File: config.mk
export PLATFORM = ihp-sg13g2
export DESIGN_NAME = dmem_port_arbiter
export DESIGN_NICKNAME = d
export VERILOG_FILES = /design/src/rtl/dmem_port_arbiter.sv
export SDC_FILE = /design/constraint.sdc
export NUM_CORES = 1
export LEC_CHECK = 0
export BUFFER_PORTS_ARGS = -buffer_cell sg13g2_buf_4
export CAP_MARGIN = 10
export CORE_MARGIN = 22
export CORE_UTILIZATION = 46
export CTS_BUF_LIST = sg13g2_buf_8
export DETAILED_ROUTE_END_ITERATION = 12
export PLACE_DENSITY = 0.8
export SLEW_MARGIN = 30
export SYNTH_ARGS = -nofsm -noshare
export SYNTH_HDL_FRONTEND = slang
export SYNTH_SLANG_ARGS = --single-unit
File: constraint.sdc
create_clock -name i_clk -period 1.2 [get_ports i_clk]
set_input_delay 0.24 -clock i_clk [delete_from_list [all_inputs] [get_ports i_clk]]
set_output_delay 0.24 -clock i_clk [all_outputs]
set_load 0.005 [all_outputs]
File: src/rtl/dmem_port_arbiter.sv
// Two-port round-robin arbiter in front of a single-port data memory.
// Serialises core and host accesses, registers read data and pulses a per-port ack.
module dmem_port_arbiter #(
    parameter int ADDR_W = 10,
    parameter int DATA_W = 32,
    parameter int LAT    = 1,
    parameter int CNT_W  = 16
) (
    input  logic              i_clk,
    input  logic              i_rst_n,
    input  logic              i_core_req,
    input  logic              i_core_we,
    input  logic [ADDR_W-1:0] i_core_addr,
    input  logic [DATA_W-1:0] i_core_wdata,
    output logic              o_core_ack,
    output logic [DATA_W-1:0] o_core_rdata,
    output logic              o_core_stall,
    input  logic              i_host_req,
    input  logic              i_host_we,
    input  logic [ADDR_W-1:0] i_host_addr,
    input  logic [DATA_W-1:0] i_host_wdata,
    output logic              o_host_ack,
    output logic [DATA_W-1:0] o_host_rdata,
    output logic              o_mem_en,
    output logic              o_mem_we,
    output logic [ADDR_W-1:0] o_mem_addr,
    output logic [DATA_W-1:0] o_mem_wdata,
    input  logic [DATA_W-1:0] i_mem_rdata,
    output logic              o_busy,
    output logic [CNT_W-1:0]  o_conflict_cnt
);

    typedef enum logic [1:0] {S_IDLE, S_ISSUE, S_WAIT, S_RESP} state_t;

    localparam logic [3:0] LAT_CNT = 4'(LAT);

    state_t              r_state;
    state_t              w_state_next;
    logic                r_sel;          // 0 = core, 1 = host
    logic                r_last_gnt;
    logic                r_we;
    logic [ADDR_W-1:0]   r_addr;
    logic [DATA_W-1:0]   r_wdata;
    logic [3:0]          r_wait_cnt;
    logic [CNT_W-1:0]    r_conflict;
    logic [DATA_W-1:0]   r_core_rdata;
    logic [DATA_W-1:0]   r_host_rdata;

    logic                w_both;
    logic                w_grant;
    logic                w_winner;
    logic                w_capture;
    logic                w_mem_en;
    logic                w_mem_we;
    logic                w_core_ack;
    logic                w_host_ack;
    logic                w_busy;

    assign w_both    = i_core_req & i_host_req;
    assign w_grant   = (r_state == S_IDLE) & (i_core_req | i_host_req);
    // On contention the port that did not win last time goes first.
    assign w_winner  = w_both ? ~r_last_gnt : i_host_req;
    assign w_capture = (r_state == S_WAIT) & (r_wait_cnt == 4'd1) & ~r_we;

    always_comb begin
        w_state_next = r_state;
        w_mem_en     = 1'b0;
        w_mem_we     = 1'b0;
        w_core_ack   = 1'b0;
        w_host_ack   = 1'b0;
        w_busy       = 1'b1;
        case (r_state)
            S_IDLE: begin
                w_busy = 1'b0;
                if (w_grant) w_state_next = S_ISSUE;
            end
            S_ISSUE: begin
                w_mem_en     = 1'b1;
                w_mem_we     = r_we;
                w_state_next = S_WAIT;
            end
            S_WAIT: begin
                if (r_wait_cnt == 4'd1) w_state_next = S_RESP;
            end
            S_RESP: begin
                w_core_ack   = ~r_sel;
                w_host_ack   = r_sel;
                w_state_next = S_IDLE;
            end
            default: w_state_next = S_IDLE;
        endcase
    end

    always_ff @(posedge i_clk or negedge i_rst_n) begin
        if (!i_rst_n) begin
            r_state      <= S_IDLE;
            r_sel        <= 1'b0;
            r_last_gnt   <= 1'b0;
            r_we         <= 1'b0;
            r_addr       <= '0;
            r_wdata      <= '0;
            r_wait_cnt   <= '0;
            r_conflict   <= '0;
            r_core_rdata <= '0;
            r_host_rdata <= '0;
        end else begin
            r_state <= w_state_next;
            if (w_grant) begin
                r_sel      <= w_winner;
                r_last_gnt <= w_winner;
                r_we       <= w_winner ? i_host_we    : i_core_we;
                r_addr     <= w_winner ? i_host_addr  : i_core_addr;
                r_wdata    <= w_winner ? i_host_wdata : i_core_wdata;
                if (w_both && !(&r_conflict))
                    r_conflict <= r_conflict + CNT_W'(1);
            end
            if (r_state == S_ISSUE)
                r_wait_cnt <= LAT_CNT;
            else if (r_state == S_WAIT)
                r_wait_cnt <= r_wait_cnt - 4'd1;
            if (w_capture) begin
                if (r_sel) r_host_rdata <= i_mem_rdata;
                else       r_core_rdata <= i_mem_rdata;
            end
        end
    end

    assign o_core_ack     = w_core_ack;
    assign o_host_ack     = w_host_ack;
    assign o_core_stall   = i_core_req & ~w_core_ack;
    assign o_core_rdata   = r_core_rdata;
    assign o_host_rdata   = r_host_rdata;
    assign o_mem_en       = w_mem_en;
    assign o_mem_we       = w_mem_we;
    assign o_mem_addr     = r_addr;
    assign o_mem_wdata    = r_wdata;
    assign o_busy         = w_busy;
    assign o_conflict_cnt = r_conflict;

endmodule

==> out/results.ini, run 1 <==
[timing]
relSlewSlack_pct=89.2
maxSlewViolCount=0
finalSetupViolCount=0
fmaxAchievable_mhz=834
finalCriticalPeriod_ns=1.20
rsz0062_at_grt=true
finalCritPeriodShare_pct=99.9
worst_pin_slew_ns=0.271
hold_ws_ns=0.135
drv_fanout=1
finClkSkew_ns=0.00874
hold_viol=0

[place]
place_hpwl_um=21600
dpl-instance-area_mm2=0.0146
numPortBuffers=249
gp_congestion=0.632

[layout]
nFillCells=905
drive_gt1_share_pct=45.3
antenna_cells=0
nets=910
fin_area_mm2=0.0161
area_growth_pct=53.3

[global_routing]
antenna_found_initial=0
grt_max_degree=17
overflow=0
grt_pass1_wl_um=39800
grt_pass1_vias=4955
grt_util_all_layers_pct=9.44

[power]
static-leakage-power_nw=558
switching_share_pct=21.4
p_per_area_mw_per_mm2=1220
intPower_mw=15.4
irDropWorstVdd_mv=16.9
total_power_mw=19.6
pwr-share-seq_pct=48.2
clkPwrFrac_pct=22.6
switchingPower_mw=4.20
p_comb_share_pct=29.3

[cts]
tritoncts=built
numCtsBuffers=49
cts_num_sinks=130
clk_path_buf_depth=3
cts-htree-levels=5
clk_pin_slew_worst_paths_ns=0.02
insertion_delay_ns=0.30
root_buffer=buf_8

[worst_setup_path]
r2r-start=r_wait_cnt[0]$_DFFE_PN0P_
r2r_end=o_core_rdata[26]$_DFFE_PN0P_
cp.arrival_ns=1.37
critical_path_class=reg2reg
rr_worst_depth=7
endpoint_kind=register
crit_fanout=6
regToRegSetupSlack_ns=0.001
critPathRequiredTime_ns=1.38
startpoint_type=register

[routing]
drtIter0Drc=209
finalWirelength_um=27600
avgViaCountPerCell=5.73
wl_per_cell_um=35.0
ant_nets=0
dr_total_vias=4517
drcViolationCount=0
drtPass1Iterations=4

[synthesis]
yosysSeqAreaShare_pct=60.7
synth_nets=541
synth.area.top_cells=dfrbpq_1 61%, mux2_1 26%, xor2_1 0.97%
yosysWarnings=1
avgSynthCellArea_um2=25.0
ys.flop_type=dfrbpq_1
syn_area_mm2=0.0105
synth_top_cell_by_area=dfrbpq_1
synth_seq_cells=130
netlist_instances=419
ys_types=32
yosysTopAreaCellShare_pct=60.7

[hold_path]
hold_start=i_mem_rdata[3]
whs_path_depth=2
hold_path.class=in2reg
hold_end=o_host_rdata[3]$_DFFE_PN0P_

[floorplanning]
die_h_um=195
die_area_mm2=0.0380
tap_cells=0
core_mm2=0.0222
rows=39
die_w_um=195
start_util_pct=47.2
io_pins=250

[outcome]
status=finished, violations left
violations=fanout limit

[run]
max_cap_violations=0

[power groups by stage]
stage	Combinational (mW)	Sequential (mW)	Clock, mW
CTS	5.66	9.42	4.44
global route	6.12	9.58	4.67
detailed placement	5.55	9.42	0
global placement	5.42	9.38	0
finish	5.73	9.43	4.42
floorplan	2.23	9.21	0
[layout by cell type (no fill, tap or decap), types with 2 or more instances in the layout]
cell      synthesis  layout
nand2_2           1       2
and4_1            2       2
nand2_1           9       8
nand4_1           7       7
nor4_1            5       3
and3_1            3       3
nor2b_2           1       2
dfrbpq_2          0       3
xnor2_1           2       2
nor2b_1           5       4
a21oi_1          11      11
or2_1             2       2
nor3_1            5       5
o21ai_1          10      10
buf_4             3     255
nor4_2            1       3
buf_2             9      25
inv_1            11      13
dfrbpq_1        130     127
xor2_1            7       7
buf_16            0       2
mux2_1          152     152
nand2b_1          3       3
buf_8             4      62
and2_1            6       6
buf_1            12      51
nand3_1           4       4
nor2_1            7       6
[Yosys cell counts, drive strengths merged (2+ instances only)]
cell type,instances
nand2b,3
inv,11
or3,2
nor3,6
and2,6
nand4,7
buf,28
xnor2,2
nor4,6
nor2b,6
nand3,4
nand2,10
and4,2
o21ai,10
or2,2
and3,3
mux2,152
xor2,7
dfrbpq,130
nor2,7
a21oi,11
[layer usage]
layer / global-route usage (%) / wire (um) / vias up
Metal4: 0 / 219 / 0
Metal1: - / - / 2338
Metal5: 0 / 0 / -
Metal3: 15.2 / 12300 / 42
Metal2: 23.5 / 15100 / 2137
[critical path, stage by stage (launching register included)]
cell	delay, ns
dfrbpq_1	0.18
nor2b_2	0.11
nand4_1	0.19
nor3_2	0.15
buf_2	0.11
buf_8	0.08
buf_2	0.09
mux2_1	0.17
[how the worst max path moves through the flow]
stage                     slack (ns)                       from                           end  cells after the start
after floorplan                 0.05  r_wait_cnt[0]$_DFFE_PN0P_  o_core_rdata[10]$_DFFE_PN0P_                      5
after global placement          0.04  r_wait_cnt[0]$_DFFE_PN0P_  o_host_rdata[27]$_DFFE_PN0P_                      5
after detailed placement       -0.21                 i_core_req    o_mem_wdata[5]$_DFFE_PN0P_                      8
after CTS                    -0.0001  r_wait_cnt[0]$_DFFE_PN0P_  o_host_rdata[21]$_DFFE_PN0P_                      5
after global routing           -0.05  r_wait_cnt[0]$_DFFE_PN0P_  o_core_rdata[26]$_DFFE_PN0P_                      7
final                          0.001  r_wait_cnt[0]$_DFFE_PN0P_  o_core_rdata[26]$_DFFE_PN0P_                      7
[through the flow]
step	cells	setup TNS (ns)	util (%)	setup slack, ns
floorplan	419	0	-	0.0451
global placement	726	0	65.8	0.0386
detailed placement	728	-1.52	65.9	-0.209
CTS	779	-0.000145	71.3	-0.000145
global route	788	-0.735	72.4	-0.0486
finish	788	0	72.4	0.00144
[repair_timing]
action,in CTS,in global routing
cloned,0,0
endpoints found under the setup margin,19,68
hold buffers,0,0
pin swaps,0,4
resized for setup,10,20
setup buffers,0,9
[kinds of logic after synthesis]
family                    Yosys count  share of synthesized area [%]
muxes                             152                           26.3
DFF                               130                           60.7
and+or+nand+nor                    66                           6.24
buffers and inverters              39                           3.49
AOI/OAI and AO/OA                  23                           2.04
xor gates and xnor gates            9                           1.25
[state kept, by name, indices dropped and copies added, names as in the netlist]
signal          cells
o_core_rdata       32
r_last_gnt          1
o_host_rdata       32
r_state             2
o_mem_addr         10
r_wait_cnt          4
r_we                1
o_conflict_cnt     16
o_mem_wdata        32
[area by class of cell]
cell class / instances / area (um^2) / share of cell area, %
clock buffer: 49 / 1160 / 7.18
clock inverter: 2 / 10.9 / 0.0677
inverter: 11 / 59.9 / 0.372
multi-input combinational: 250 / 3790 / 23.6
sequential: 130 / 6370 / 39.6
timing repair buffer: 346 / 4700 / 29.2
No activity file was read; power rests on OpenSTA's default activity.
==> run 2, diff against run 1 <==
Settings changed: CELL_PAD_IN_SITES_DETAIL_PLACEMENT set to 0, CELL_PAD_IN_SITES_GLOBAL_PLACEMENT set to 1, CORE_UTILIZATION 46 to 37, CTS_CLUSTER_DIAMETER set to 100, PLACE_DENSITY 0.8 to unset, PLACE_DENSITY_LB_ADDON set to 0.1.
==> run 2 against run 1 <==
- the run still ends with fanout limit unresolved
- first-iteration DRC count fell by 30%
- worst hold slack worse by 0.0054 ns
- critical path type unchanged
- utilization decreased by 14 points
- register-to-register slack improved by 0.06 ns
- combinational power about the same
- critical path depth unchanged
- global-route usage shrank 1.4 points
- worst setup slack better by 0.058 ns
- flip-flop and latch count unchanged
- maximum frequency rose by 5.1%
- sequential power decreased by 1%
- cell area rose by 0.99%
==> out/results.ini, run 2 (synthesis gave the netlist of run 1 again) <==
[run]
max_cap_violations=0

[floorplanning]
die_h_um=212
start_util_pct=37.6
core_mm2=0.0279
tap_cells=0
die_w_um=212
rows=44
die_area_mm2=0.0451
io_pins=250

[routing]
ant_nets=0
drcViolationCount=0
avgViaCountPerCell=5.59
drtIter0Drc=147
dr_total_vias=4431
drtPass1Iterations=4
finalWirelength_um=26900
wl_per_cell_um=34.0

[layout]
drive_gt1_share_pct=44.8
multiInputGateArea_mm2=0.00380
final_common_cell=buf_4
fin_area_mm2=0.0162
layout_common_cells=254 x buf_4, 152 x mux2_1, 128 x dfrbpq_1
seq_area_mm2=0.00637
nets=914
antenna_cells=0
area_growth_pct=54.9
nFillCells=1410

[worst_setup_path]
cp.arrival_ns=1.32
regToRegSetupSlack_ns=0.06
critPathRequiredTime_ns=1.38
crit_fanout=8
critical_path_class=reg2reg
endpoint_kind=register
startpoint_type=register

[global_routing]
antenna_found_initial=0
grt_pass1_vias=5065
grt_max_degree=17
grt_util_all_layers_pct=8.06
grt_pass1_wl_um=39800
overflow=0

[place]
numPortBuffers=249
gp_congestion=0.591
dpl-instance-area_mm2=0.0147
place_hpwl_um=21800

[cts]
numCtsBuffers=49
root_buffer=buf_8
tritoncts=built
clk_path_buf_depth=3
cts-htree-levels=5
insertion_delay_ns=0.30
cts_num_sinks=130
clk_pin_slew_worst_paths_ns=0.03

[timing]
finalCritPeriodShare_pct=95.1
maxSlewViolCount=0
drv_fanout=1
finalCriticalPeriod_ns=1.14
rsz0062_at_grt=true
hold_viol=0
relSlewSlack_pct=90.5
finClkSkew_ns=0.00600
fmaxAchievable_mhz=877
hold_ws_ns=0.129
worst_pin_slew_ns=0.238
finalSetupViolCount=0

[outcome]
violations=fanout limit
status=finished, violations left

[power]
total_power_mw=19.5
irDropWorstVdd_mv=20.2
static-leakage-power_nw=896
p_per_area_mw_per_mm2=1200

[hold_path]
hold_path.class=in2reg

## run 2: final timing paths
check                      cells past startpoint                          from                       endpoint
setup reg to reg                               7     r_wait_cnt[0]$_DFFE_PN0P_   o_host_rdata[10]$_DFFE_PN0P_
min in group asynchronous                      1                       i_rst_n  o_conflict_cnt[8]$_DFFE_PN0P_
hold reg to reg                                1  o_core_rdata[11]$_DFFE_PN0P_   o_core_rdata[11]$_DFFE_PN0P_
setup / recovery                               7     r_wait_cnt[0]$_DFFE_PN0P_   o_host_rdata[10]$_DFFE_PN0P_
hold / removal                                 3                    i_host_req         r_last_gnt$_DFFE_PN0P_
max in group asynchronous                      3                       i_rst_n   o_core_rdata[12]$_DFFE_PN0P_
## run 2: per-stage QoR
step	worst slack [ns]	TNS, ns	cells	util, %
floorplan	0.0451	0	419	-
global placement	0.0238	0	732	52.7
detailed placement	-0.0210	-0.0867	732	52.7
CTS	0.00108	0	788	57.2
global route	-0.0465	-1.03	792	58.1
finish	0.0592	0	792	58.1
## run 2: per-layer routing
layer   global-route usage, %  up-vias  routed length, um
Metal1                      -     2347                  -
Metal2                   19.9     2050              14400
Metal3                   13.1       34              12300
Metal4                      0        0                272
Metal5                      0        -                  0
## run 2: final cells by class
class | instances | area share, %
Sequential cell | 130 | 39.2
Timing Repair Buffer | 350 | 29.9
Multi-Input combinational cell | 250 | 23.4
Clock buffer | 49 | 7.11
Inverter | 11 | 0.369
Clock inverter | 2 | 0.0670
## run 2: worst max-delay path: stages, from the launching register on
cell	delay, ns
dfrbpq_1	0.18
nor2b_2	0.10
nand4_1	0.11
buf_1	0.10
or3_2	0.19
buf_8	0.11
buf_8	0.10
mux2_1	0.14
## run 2: power breakdown
part / internal, mW / switching [mW]
clock: 2.98 / 1.44
sequential: 8.59 / 0.754
combinational: 3.85 / 1.87
## run 2: repair_timing
item                       in CTS  in global routing
resized for setup               9                 20
hold buffers                    0                  0
pin swaps                       2                  3
setup endpoints to repair      23                 68
setup buffers                   5                  4
